<file path="src/rtl/wb_pkg.sv">
// rtl/wb_pkg.sv - shared types and constants for the write-back arbiter
package wb_pkg;

  localparam int DATA_W       = 32;
  localparam int ADDR_W       = 5;
  localparam int NUM_WB_PORTS = 2;
  localparam int NUM_REGS     = 1 << ADDR_W;

  // Port indices into the per-port arrays
  localparam int WB_ALU  = 0;
  localparam int WB_LOAD = 1;

  typedef struct packed {
    logic [ADDR_W-1:0] dest;
    logic [DATA_W-1:0] data;
  } wb_req_t;

  // One-hot of a register index, used to build the pending mask
  function automatic logic [NUM_REGS-1:0] dest_onehot(input logic [ADDR_W-1:0] d);
    dest_onehot    = '0;
    dest_onehot[d] = 1'b1;
  endfunction

endpackage

</file>
<file path="src/rtl/wb_slot.sv">
// rtl/wb_slot.sv - one-entry holding slot with valid/ready input and clear strobe
module wb_slot
  import wb_pkg::*;
(
  input  logic    clk,
  input  logic    rst_n,
  input  logic    valid_i,
  input  wb_req_t req_i,
  output logic    ready_o,
  input  logic    clear_i,
  output logic    full_o,
  output wb_req_t req_o
);

  logic    full_q, full_d;
  wb_req_t req_q, req_d;

  // Ready depends only on occupancy, so a slot never accepts and drains on the same edge
  assign ready_o = ~full_q;
  assign full_o  = full_q;
  assign req_o   = req_q;

  // Next-state: clear only happens while full, capture only while empty
  always_comb begin
    full_d = full_q;
    req_d  = req_q;
    if (clear_i) begin
      full_d = 1'b0;
    end else if (valid_i && !full_q) begin
      full_d = 1'b1;
      req_d  = req_i;
    end
  end

  // Slot state register
  always_ff @(posedge clk or negedge rst_n) begin
    if (!rst_n) begin
      full_q <= 1'b0;
      req_q  <= '0;
    end else begin
      full_q <= full_d;
      req_q  <= req_d;
    end
  end

endmodule

</file>
<file path="src/rtl/wb_arbiter.sv">
// rtl/wb_arbiter.sv - round-robin arbiter for the register file write port
module wb_arbiter
  import wb_pkg::*;
(
  input  logic                clk,
  input  logic                rst_n,
  input  logic                wbWindow,
  input  logic                req0_valid,
  input  logic [ADDR_W-1:0]   req0_dest,
  input  logic [DATA_W-1:0]   req0_data,
  output logic                req0_ready,
  input  logic                req1_valid,
  input  logic [ADDR_W-1:0]   req1_dest,
  input  logic [DATA_W-1:0]   req1_data,
  output logic                req1_ready,
  output logic                regWrite,
  output logic [ADDR_W-1:0]   wbDestination,
  output logic [DATA_W-1:0]   WBDATA,
  output logic [NUM_REGS-1:0] pending_mask
);

  logic [NUM_WB_PORTS-1:0] in_valid, in_ready, full, grant;
  wb_req_t                 slot_in  [NUM_WB_PORTS];
  wb_req_t                 slot_out [NUM_WB_PORTS];
  wb_req_t                 sel;

  logic              last_grant_q, last_grant_d;
  logic              reg_write_q, reg_write_d;
  logic [ADDR_W-1:0] wb_dest_q, wb_dest_d;
  logic [DATA_W-1:0] wb_data_q, wb_data_d;

  assign in_valid[WB_ALU]  = req0_valid;
  assign in_valid[WB_LOAD] = req1_valid;
  assign slot_in[WB_ALU]   = '{dest: req0_dest, data: req0_data};
  assign slot_in[WB_LOAD]  = '{dest: req1_dest, data: req1_data};
  assign req0_ready        = in_ready[WB_ALU];
  assign req1_ready        = in_ready[WB_LOAD];

  for (genvar p = 0; p < NUM_WB_PORTS; p++) begin : g_slot
    wb_slot u_slot (
      .clk     (clk),
      .rst_n   (rst_n),
      .valid_i (in_valid[p]),
      .req_i   (slot_in[p]),
      .ready_o (in_ready[p]),
      .clear_i (grant[p]),
      .full_o  (full[p]),
      .req_o   (slot_out[p])
    );
  end

  // Grant: single full slot wins outright; a tie goes to the port not granted last
  always_comb begin
    grant = '0;
    if (wbWindow) begin
      if (full[WB_ALU] && full[WB_LOAD]) begin
        if (last_grant_q) grant[WB_ALU]  = 1'b1;
        else              grant[WB_LOAD] = 1'b1;
      end else begin
        grant = full;
      end
    end
  end

  assign sel = grant[WB_LOAD] ? slot_out[WB_LOAD] : slot_out[WB_ALU];

  // Output stage next-state: dest 0 is consumed but never written
  always_comb begin
    last_grant_d = last_grant_q;
    reg_write_d  = 1'b0;
    wb_dest_d    = wb_dest_q;
    wb_data_d    = wb_data_q;
    if (|grant) begin
      last_grant_d = grant[WB_LOAD];
      if (sel.dest != '0) begin
        reg_write_d = 1'b1;
        wb_dest_d   = sel.dest;
        wb_data_d   = sel.data;
      end
    end
  end

  // Arbitration and output stage registers; last_grant resets so port 0 wins the first tie
  always_ff @(posedge clk or negedge rst_n) begin
    if (!rst_n) begin
      last_grant_q <= 1'b1;
      reg_write_q  <= 1'b0;
      wb_dest_q    <= '0;
      wb_data_q    <= '0;
    end else begin
      last_grant_q <= last_grant_d;
      reg_write_q  <= reg_write_d;
      wb_dest_q    <= wb_dest_d;
      wb_data_q    <= wb_data_d;
    end
  end

  assign regWrite      = reg_write_q;
  assign wbDestination = wb_dest_q;
  assign WBDATA        = wb_data_q;

  // Pending mask: every held destination plus the one on the output stage, never r0
  always_comb begin
    pending_mask = '0;
    for (int p = 0; p < NUM_WB_PORTS; p++) begin
      if (full[p]) pending_mask |= dest_onehot(slot_out[p].dest);
    end
    if (reg_write_q) pending_mask |= dest_onehot(wb_dest_q);
    pending_mask[0] = 1'b0;
  end

endmodule

</file>
<file path="config.mk">
export PLATFORM = ihp-sg13g2
export DESIGN_NAME = wb_arbiter
export DESIGN_NICKNAME = d
export VERILOG_FILES = /design/src/rtl/wb_pkg.sv /design/src/rtl/wb_slot.sv /design/src/rtl/wb_arbiter.sv
export SDC_FILE = /design/constraint.sdc
export NUM_CORES = 1
export LEC_CHECK = 0
export BUFFER_PORTS_ARGS = -buffer_cell sg13g2_buf_4
export CAP_MARGIN = 20
export CORE_MARGIN = 20
export CORE_UTILIZATION = 49
export CTS_CLUSTER_SIZE = 7
export DETAILED_ROUTE_END_ITERATION = 10
export HOLD_SLACK_MARGIN = 0.05
export PLACE_DENSITY = 0.78
export RECOVER_POWER = 50
export SYNTH_ARGS = -nofsm -noshare
export SYNTH_HDL_FRONTEND = slang
export SYNTH_SLANG_ARGS = --single-unit
</file>
<file path="constraint.sdc">
create_clock -name clk -period 1.02 [get_ports clk]
set_input_delay 0.204 -clock clk [delete_from_list [all_inputs] [get_ports clk]]
set_output_delay 0.204 -clock clk [all_outputs]
set_load 0.005 [all_outputs]
</file>
Word-level counts from Yosys, hierarchy flattened
Cells that the tools add are included.
Word-level totals
  register bits after elaboration: 115
  bits in latches: 0
  memory bits (writable): 0
  memory bits (read-only): 0
  input bits: 79
  output and inout port bits: 72
  word-level logic and storage cells: 57
  memories kept: 0
Cells by class
  add/subtract/negate cells: 0
  multiply operators: 0
  divide/modulo/power cells: 0
  order comparisons: 6
  equal/unequal tests: 0
  shift-type cells: 0
  muxes and demuxes: 20
  bitwise gates (word level): 6
  reductions and logical operators: 15
Operators by type and width (count)
  $mux W32: 3
  $or A32 B32 Y32: 2
  $mux W37: 1
  $lt A5 B6 Y1 const B: 3
  $demux W1 S5: 3
  $ge A5 B1 Y1 const B: 3
  $mux W1: 11
  $logic_and A1 B1 Y1: 6
  $reduce_and A2 Y1: 3
  $reduce_bool A5 Y1: 1
  $mux W2: 2
  $not A1 Y1: 4
  $reduce_bool A2 Y1: 2
  $logic_not A1 Y1: 2
  $reduce_or A2 Y1: 1

Longest topological paths before layout
Gate-level depths: netlist (run 1).
  depth in word-level cells: 9
  depth in mapped cells: 8
  gate-level depth less buffers: 4

Modules after synthesis
Synthesis (run 1) repeated with hierarchy kept, for this count alone.
Unflattened totals
  cells, all modules: 468
  area, all modules: 10462.5 um2
By module, submodules not included
  wb_slot: instances 2, cells each 83, area an instance 2747.0 um2, seq. area each 1861.6 um2
  wb_arbiter: instances 1, cells each 302, area an instance 4968.5 um2, seq. area each 1910.6 um2

Least setup slack after synthesis (run 1)
OpenSTA, ideal clock, no wires.
  path type: register -> register
  start: reg g_slot[0].u_slot.full_q
  end: reg wb_data_q[10], in the netlist WBDATA[10]
  library setup time: 0.122 ns
  arrival: 0.955 ns
  required time: 0.898 ns
  slack: -0.057 ns
  stages on the path, launching flop included: 8
  buffers on the path: 3
  clock period less this slack: 1.077 ns
  cell sequence: dfrbpq_1 -> nor2b_2 -> nor2_2 -> buf_8 -> a22oi_1 -> buf_8 -> buf_16 -> mux2_1
Between the ends
  longest elaborated chain between the ends: 6
  elaborated cells on any way between the ends: 7
  those cells by class: mux (3); reduce/logical (4)
RTL lines
  start: declaration: line wb_slot.sv:15  | logic full_q, full_d;
  start signal: assignment: line wb_slot.sv:41  | full_q <= full_d;
  $logic_and A1 B1 Y1: line wb_arbiter.sv:56  | if (full[WB_ALU] && full[WB_LOAD]) begin
  $mux W2 (*): line wb_arbiter.sv:56
  $mux W2 (*): line wb_arbiter.sv:55  | if (wbWindow) begin
  $mux W37: line wb_arbiter.sv:65  | assign sel = grant[WB_LOAD] ? slot_out[WB_LOAD] : slot_out[WB_ALU];
  $reduce_bool A5 Y1: line wb_arbiter.sv:75  | if (sel.dest != '0) begin
  $reduce_and A2 Y1 (no source line)
  end signal: assignment: line wb_arbiter.sv:94  | wb_data_q <= wb_data_d;
  end: declaration: line wb_arbiter.sv:30  | logic [DATA_W-1:0] wb_data_q, wb_data_d;
Mark *: on every way between the ends. The rest lies on a longest branch, timed or not.
A chain may end at the register's enable or synchronous reset.

Final worst setup path (run 1)
  start: reg g_slot[1].u_slot.req_q (netlist bit g_slot[1].u_slot.req_o[35])
  end: out pending_mask[23]
Between the ends
  longest elaborated chain between the ends: 8
  elaborated cells on any way between the ends: 9
  those cells by class: order compare (2); mux (4); bitwise (2); reduce/logical (1)
RTL lines
  start: declaration: line wb_slot.sv:16  | wb_req_t req_q, req_d;
  start signal: assignment: line wb_slot.sv:42  | req_q <= req_d;
  $lt A5 B6 Y1 (implied by the code) or $ge A5 B1 Y1 (tied branches): line wb_pkg.sv:21  | dest_onehot[d] = 1'b1;
  $logic_and A1 B1 Y1 (implied by the code): line wb_pkg.sv:21
  $mux W1 (implied by the code): line wb_pkg.sv:21
  $demux W1 S5 (*): line wb_pkg.sv:21
  $or A32 B32 Y32 (*): line wb_arbiter.sv:106  | if (full[p]) pending_mask |= dest_onehot(slot_out[p].dest);
  $mux W32 (*): line wb_arbiter.sv:106
  $or A32 B32 Y32: line wb_arbiter.sv:108  | if (reg_write_q) pending_mask |= dest_onehot(wb_dest_q);
  $mux W32 (*): line wb_arbiter.sv:108
  end: declaration: line wb_arbiter.sv:19  | output logic [NUM_REGS-1:0] pending_mask
Marked as above.

==> results of run 1 <==
-- cell type report --
| cell class | instances | area [µm²] |
|---|---|---|
| inverter | 22 | 171 |
| timing repair buffer | 378 | 5560 |
| fill | 541 | 2990 |
| clock inverter | 13 | 70.8 |
| sequential | 115 | 5660 |
| tie | 1 | 7.26 |
| multi-input combinational | 323 | 4370 |
| clock buffer | 49 | 1500 |
-- worst max-delay path, stage by stage (launching register included) --
cell      delay, ps
dfrbpq_2        190
buf_8            90
buf_1            80
nor3_2          110
buf_2           120
a22oi_1          80
nand2_1          70
buf_4           100
-- cell usage after synthesis, drive strengths merged --
| master | instances | area share (%) |
|---|---|---|
| tielo | 1 | 0.070 |
| o21ai | 31 | 2.7 |
| mux2 | 132 | 23 |
| a21oi | 7 | 0.61 |
| nor4 | 4 | 0.42 |
| nor3 | 16 | 1.5 |
| and3 | 8 | 0.97 |
| or4 | 2 | 0.28 |
| nand3 | 17 | 1.5 |
| and2 | 8 | 0.70 |
| nand2 | 41 | 2.9 |
| or3 | 1 | 0.12 |
| a21o | 5 | 0.61 |
| dfrbpq | 115 | 54 |
| a22oi | 32 | 3.3 |
| nor2 | 11 | 0.80 |
| buf | 36 | 4.7 |
| nand2b | 1 | 0.087 |
| nand4 | 2 | 0.21 |
| nor2b | 5 | 0.47 |
| inv | 22 | 1.2 |
-- repair_timing --
item	CTS	global route
pin swaps	48	32
gates resized for setup	98	59
hold buffers	70	3
endpoints found under the setup margin	68	133
setup buffers	19	18
endpoints found under the hold margin	70	3
-- cell families after synthesis --
group	Yosys count
simple gates	116
mux	132
buf+inv	58
other cells	1
flops	115
compound gates	75
-- through the flow --
step | setup slack, ps | instance area, µm² | power [µW]
3_5_place_dp | -86.5 | 13600 | 18300
4_1_cts | -329 | 16900 | 26200
3_3_place_gp | -69.0 | 13600 | 18000
6_report | -375 | 17300 | 27700
5_1_grt | -426 | 17300 | 28600
2_1_floorplan | -40.5 | 10400 | 14700
-- power breakdown --
part	switching [µW]	internal (µW)
clock	1990	4680
combinational	4090	6290
sequential	1240	9350
total	7330	20300
-- layer usage --
metal / vias up / wire length, µm / share of wire, %
Metal4: 17 / 2270 / 6.7
Metal2: 2906 / 18600 / 55
Metal3: 349 / 12800 / 38
Metal5: - / 83 / 0.25
Metal1: 2664 / - / -
-- layout by cell type (no fill, tap or decap), types with 9 or more instances in the layout --
master	instances
buf_4	151
mux2_1	131
dfrbpq_1	98
buf_8	78
dlygate4sd3_1	73
buf_1	70
a22oi_1	32
buf_2	32
o21ai_1	31
nand2_1	29
buf_16	23
inv_1	21
nand3_1	17
dfrbpq_2	17
nor3_2	14
nand2_2	12
inv_2	9
-- path summary, 6_finish.rpt --
path	end	slack [ps]
hold reg to reg	g_slot[0].u_slot.req_o[4]	320
hold / removal	g_slot[1].u_slot.req_o[36]	50
max in group asynchronous	g_slot[1].u_slot.req_o[29]	90
min in group asynchronous	g_slot[1].u_slot.req_o[20]	150
setup reg to reg	WBDATA[16]	-310
setup / recovery	pending_mask[23]	-380
-- state kept, by name, indices dropped and copies added, names as in the netlist --
signal and flops:
g_slot.u_slot.req_o 74, last_grant_q 1, g_slot.u_slot.full_o 2, WBDATA 32, wbDestination 5, regWrite 1
==> out/results.tsv, run 1 <==
metric	value	unit
nNetsFinal	969	
grt_max_degree	17	
setup_ws	-375	ps
outcome	finished, violations left	
cts.path.max_buffers	3	
setup_violations	106	
synth_seq_area_share	54.0	%
die_y	186	µm
antenna_cells	0	
initial_utilization	51.3	%
worstSetupStartpoint	g_slot[1].u_slot.req_o[35]	
drcViolationCount	0	
viasPerCell	6.59	
fin_skew	7.48	ps
startpoint_type	register	
synth_xor_xnor_area_share	0	%
holdWs	47.1	ps
area_delta_synth_final	66.3	%
clk_pin_slew	30	ps
leakagePower	0.430	µW
ys_ff_latch	115	
utilization	85.3	%
grt.metal4_usage	0.432	%
drv_slew	0	
grt_pass1_wl	44.2	mm
ys_types	30	
fanout_violations	1	
worst_pin_slew	298	ps
syn_area	10400	µm²
clk_latency	360	ps
period_share	137	%
holdPathStages	3	
drive_gt1_share	40.5	%
routedWlPerCell	37.4	µm
busiest_layer	Metal2	
syn_nets	576	
htreeDepth	5	
required	820	ps
r2r_cells	9	
yosysWarnings	1	
synth_compound_area_share	7.24	%
cts_sinks	115	
cts_buffers	49	
synth_comb_area_leader	multiplexers	
final.setup.tns	-20310	ps
syn_inst	497	
holdCritPathClass	in -> reg	
io_pins	151	
cts_tree	built	
num_rows	37	
first_global_vias	5809	
dieWidth	186	µm
worstSetupPathType	reg -> out	
pwr_density_cell	1590	nW/µm²
antenna_found_initial	0	
vias	5936	
vdd_drop_max	17600	µV
nWellTaps	0	
violations	max-fanout violations, negative setup slack	
synth_area_per_cell	21.0	µm²
cts_root_buffer	buf_8	
grt.total_usage	11.5	%
rsz0062_at_grt	yes	
final_cells	901	
hold_viol_final	0	
gr-total-overflow	0	
cap_violations	0	
drtIter0Drc	566	
ant_nets	0	
use_metal2	31.5	%
dieArea	34600	µm²
drt-total-wl	33.7	mm
crit_fanout	6	
grtUsagemetal3	15.9	%
place_congestion	0.562	
r2r_start	g_slot[0].u_slot.full_o	
fin_crit	1400	ps
max_freq	717	MHz
relSlewSlack	88.1	%
firstDrtPassIters	5	
portBuffers	149	
cp.arrival	1190	ps
core	20300	µm²
worst_setup_path_end_kind	output port	
synthMuxAreaShare	23.0	%
synth-simple-area-share	9.88	%
place_inst	732	
place_hpwl	19.5	mm
hold_start	req1_dest[4]	
(Power assumes the default switching activity.)
==> run 2, diff against run 1 <==
Settings changed: TNS_END_PERCENT set to 20.
==> out/results.tsv, run 2 (same netlist as run 1, synthesis figures left out) <==
metric	value	unit	change
p_switching	6830	µW	-6.8%
crit_chain	inv_2 > nor3_2 > buf_2 > a22oi_1 > o21ai_1 > buf_4		
place_hpwl	19.5	mm	unchanged
seqPwrFrac	39.4	%	+1.1 points
grtUsagemetal3	15.8	%	-0.11 points
holdCritPathClass	in -> reg		
portBuffers	149		unchanged
place_inst	732		unchanged
clk_pin_slew	30	ps	about the same
worst_setup_path_end_kind	output port		
worst_pin_slew	259	ps	-38.7 ps
drv_slew	0		unchanged
antenna_found_initial	0		unchanged
switching_share	25.6	%	-0.86 points
grt_max_degree	17		unchanged
setup_violations	95		-10%
area_delta_synth_final	62.1	%	
final_common_cell	buf_4		
outcome	finished, violations left		
firstDrtPassIters	5		unchanged
drive_gt1_share	39.7	%	-0.83 points
ant_nets	0		unchanged
cp_slowest_cell	dfrbpq_2		
pwr-share-clk	24.6	%	+0.5 points
cts_buffers	49		unchanged
htreeDepth	5		unchanged
violations	max-fanout violations, negative setup slack		
first_global_vias	5732		-1.3%
use_metal2	31.8	%	+0.26 points
fillerInstances	601		+11%
nNetsFinal	950		-2.0%
routedWlPerCell	34.4	µm	-8.0%
grt.total_usage	11.5	%	+0.037 points
drcViolationCount	0		unchanged
final_cells	882		-2.1%
finalPower	26600	µW	-3.6%
pwr_density_cell	1580	nW/µm²	-1.1%
drtIter0Drc	475		-16%
gr-total-overflow	0		unchanged
io_pins	151		unchanged
dieArea	34600	µm²	unchanged
largest_register_ffs	74		unchanged
relSlewSlack	89.7	%	+1.5 points
leakagePower	0.438	µW	+1.9%
worstSetupPathType	reg -> out		
num_rows	37		unchanged
antenna_cells	0		unchanged
grt.metal4_usage	0.484	%	+0.052 points
mostFrequentLayoutCells	158 x buf_4, 132 x mux2_1, 98 x dfrbpq_1		
place_congestion	0.562		unchanged
core	20300	µm²	unchanged
rsz0062_at_grt	yes		
vdd_drop_max	27400	µV	+56%
required	820	ps	about the same
dieWidth	186	µm	unchanged
cts_root_buffer	buf_8		
cp.arrival	1160	ps	-30 ps
viasPerCell	6.33		-3.9%
fin_skew	4.86	ps	-2.62 ps
clk_latency	360	ps	about the same
initial_utilization	51.3	%	unchanged
p_int	19800	µW	-2.5%
cts.path.max_buffers	3		unchanged
cts_tree	built		
period_share	134	%	-2.9 points
drt-total-wl	30.4	mm	-9.9%
nWellTaps	0		unchanged
fanout_violations	1		unchanged
crit_buf_inv	3		-1
crit_fanout	4		-2
slowest_delay	200	ps	about the same
cts_sinks	115		unchanged
max_freq	732	MHz	+2.2%
pwr-share-comb	36.0	%	-1.6 points
hold_viol_final	0		unchanged
startpoint_type	register		
vias	5585		-5.9%
grt_pass1_wl	44.1	mm	-0.15%
pre_cts_ws	-86.5	ps	unchanged
fin_crit	1370	ps	-30.0 ps
busiest_layer	Metal2		
die_y	186	µm	unchanged
setup_ws	-345	ps	+30.0 ps
cap_violations	0		unchanged
critPathTopFamily	buffers and inverters		
==> run 2: cell type report <==
| class | instances | area (µm²) | share of cell area [%] |
|---|---|---|---|
| clock buffer | 49 | 1500 | 8.90 |
| sequential | 115 | 5660 | 33.5 |
| timing repair buffer | 359 | 5140 | 30.4 |
| multi-input combinational | 323 | 4350 | 25.7 |
| clock inverter | 13 | 70.8 | 0.419 |
| inverter | 22 | 171 | 1.01 |
| tie | 1 | 7.26 | 0.0429 |
==> run 2: worst paths after layout <==
check                           slack (ps)                    endpoint                  startpoint  cells after the start
min in group asynchronous              130  g_slot[1].u_slot.req_o[20]                       rst_n                      1
worst min-delay path                    50  g_slot[1].u_slot.req_o[36]                req1_dest[4]                      3
worst max register to register        -280                   WBDATA[5]  g_slot[0].u_slot.req_o[33]                      9
worst min register to register         320                   WBDATA[4]                   WBDATA[4]                      1
max in group asynchronous              100  g_slot[0].u_slot.req_o[10]                       rst_n                      4
worst max-delay path                  -350            pending_mask[26]            wbDestination[3]                      6
==> run 2: power by group through the flow <==
| stage | combinational [µW] | clock (µW) | sequential [µW] |
|---|---|---|---|
| after floorplan | 4790 | 0 | 9920 |
| after global placement | 7820 | 0 | 10200 |
| after detailed placement | 8040 | 0 | 10300 |
| after CTS | 8930 | 6550 | 10400 |
| after global routing | 10200 | 6790 | 10700 |
| final | 9580 | 6560 | 10500 |
==> run 2: what timing repair did <==
action,CTS,global route
setup buffers,10,7
gates resized for setup,81,46
pin swaps,36,28
endpoints found under the hold margin,70,2
gates cloned,0,0
hold buffers,70,2
endpoints found under the setup margin,68,131
==> run 2: routing by layer <==
metal	vias to the layer above	wire length, µm
Metal4	2	1760
Metal2	2700	16800
Metal3	253	11800
Metal1	2630	-
Metal5	-	24
==> run 2: stage by stage <==
stage | hold slack [ps] | cell area (µm²) | util (%) | setup TNS (ps)
floorplan | 299 | 10400 | - | -1120
global route | 51.7 | 16900 | 83.1 | -22790
finish | 51.6 | 16900 | 83.1 | -17420
CTS | 52.7 | 16700 | 82.2 | -16290
detailed placement | 310 | 13600 | 66.8 | -2500
global placement | 308 | 13600 | 66.8 | -2010
==> run 2: worst register-to-register path: stages, from the launching register on <==
cell	delay (ps)
dfrbpq_2	220
nor2_2	80
buf_1	80
buf_1	60
buf_1	70
nand2_1	70
a22oi_1	140
buf_2	160
buf_2	120
mux2_1	170
==> run 3, diff against run 2 <==
Settings changed: GPL_TIMING_DRIVEN set to 0.
==> out/results.tsv, run 3 (same netlist as run 1, synthesis figures left out) <==
metric	value	unit	change
firstDrtPassIters	5		unchanged
htreeDepth	5		unchanged
regArea	5660	µm²	about the same
antenna_found_initial	0		unchanged
multi_input_area	4370	µm²	+0.58%
utilization	84.2	%	+1.1 points
fanout_violations	1		unchanged
num_rows	37		unchanged
portBuffers	149		unchanged
ant_nets	0		unchanged
grt_max_degree	17		unchanged
hold_start	wbWindow		
max_freq	691	MHz	-5.6%
dieArea	34600	µm²	unchanged
cts_root_buffer	buf_8		
nNetsFinal	944		-0.63%
cts_sinks	115		unchanged
place_congestion	0.569		+1.3%
crit_fanout	5		+1
fin_skew	25.8	ps	+20.9 ps
pwr_density_cell	1600	nW/µm²	+1.3%
drtIter0Drc	542		+14%
cp.arrival	1240	ps	+80 ps
outcome	finished, violations left		
relSlewSlack	89.5	%	-0.17 points
clk_latency	380	ps	+20 ps
routedWlPerCell	35.7	µm	+3.6%
setup_ws	-427	ps	-81.0 ps
io_pins	151		unchanged
place_inst	688		-6.0%
violations	max-fanout violations, negative setup slack		
core	20300	µm²	unchanged
dr_wl_metal4	2.46	mm	+40%
r2r_start	g_slot[1].u_slot.full_o		
nWellTaps	0		unchanged
die_y	186	µm	unchanged
period_share	142	%	+7.9 points
clk_pin_slew	30	ps	about the same
worstSetupPathType	reg -> out		
antenna_cells	0		unchanged
setup_violations	95		unchanged
slowest_delay	190	ps	about the same
drv_slew	0		unchanged
worst_setup_path_end_kind	output port		
pre_cts_ws	-617	ps	-530 ps
cp_slowest_cell	dfrbpq_2		
drive_gt1_share	38.5	%	-1.2 points
vias	5724		+2.5%
viasPerCell	6.53		+3.2%
worst_pin_slew	263	ps	+4.17 ps
fillerInstances	539		-10%
startpoint_type	register		
initial_utilization	51.3	%	unchanged
cts.path.max_buffers	3		unchanged
rsz0062_at_grt	yes		
first_global_vias	5684		-0.84%
holdWs	141	ps	+89.2 ps
gr-total-overflow	0		unchanged
worstSetupStartpoint	g_slot[0].u_slot.req_o[36]		
drt-total-wl	31.2	mm	+2.9%
drcViolationCount	0		unchanged
final_common_cell	buf_4		
dieWidth	186	µm	unchanged
required	820	ps	about the same
grt.total_usage	11.5	%	-0.049 points
largest_register_ffs	74		unchanged
grt_pass1_wl	43.9	mm	-0.39%
fin_crit	1450	ps	+81.0 ps
holdCritPathClass	in -> reg		
mostFrequentLayoutCells	152 x buf_4, 132 x mux2_1, 101 x dfrbpq_1		
area_delta_synth_final	64.2	%	
wl_metal3	12.1	mm	+2.1%
leakagePower	0.441	µW	+0.71%
crit_chain	buf_8 > buf_16 > nor2b_2 > nor2b_2 > buf_1 > nand2_2 > nand2_2 > buf_8		
cts_buffers	49		unchanged
hold_viol_final	0		unchanged
cts_tree	built		
post_dp_cell_area	12900	µm²	-5.0%
vdd_drop_max	46600	µV	+70%
cap_violations	0		unchanged
place_hpwl	19.0	mm	-2.3%
final_cells	876		-0.68%
wl_metal2	16.6	mm	-0.70%
design_area	17100	µm²	+1.3%
## run 3: cell types whose count changed in the layout (fill, tap and decap cells not counted), sizes merged
cell and delta:
buf -11, dlygate4sd3 +5
## run 3: metrics by stage
stage,setup TNS [ps],power (µW)
final,-22620,27300
after global routing,-30100,28300
after CTS,-24390,26000
after detailed placement,-50310,17800
after global placement,-34020,17300
after floorplan,-1120,14700
## run 3: power by group
| part | internal (µW) | total, µW | switching [µW] |
|---|---|---|---|
| Clock | 4680 | 6620 | 1940 |
| Sequential | 9340 | 10400 | 1090 |
| Combinational | 6280 | 10300 | 4020 |
| Total | 20300 | 27300 | 7040 |
## run 3: layer usage
layer | GRT usage, % | part of all wire (%)
Metal2 | 31.4 | 53
Metal3 | 15.9 | 39
Metal5 | 0 | 0.22
Metal4 | 0.550 | 7.9
## run 3: critical path: cells and delay by family, from the launching register on
family,cells,cell delay (ps)
AND/OR/NAND/NOR,4,360
buffers and inverters,4,310
flip-flops,1,190
## run 3: final timing paths
path,endpoint,slack [ps],cells after the start
max reg2reg,WBDATA[29],-360,10
min,g_slot[0].u_slot.full_o,140,4
min reg2reg,g_slot[1].u_slot.req_o[23],320,1
max,pending_mask[18],-430,8
min in group asynchronous,g_slot[1].u_slot.req_o[8],210,2
max in group asynchronous,WBDATA[4],30,5
## run 3: area by class of cell
class / instances / area share (%)
Tie cell: 1 / 0.0424
Inverter: 22 / 0.975
Buffer: 26 / 2.85
Timing Repair Buffer: 327 / 28.4
Multi-Input combinational cell: 323 / 25.5
Clock buffer: 49 / 8.78
Clock inverter: 13 / 0.413
Sequential cell: 115 / 33.0
## run 3: repair_timing
| item | in CTS | in global routing |
|---|---|---|
| hold buffers | 77 | 0 |
| hold endpoints to repair | 77 | 0 |
| endpoints found under the setup margin | 138 | 132 |
| resized for setup | 130 | 59 |
| pin swaps | 41 | 39 |
| setup buffers | 35 | 27 |
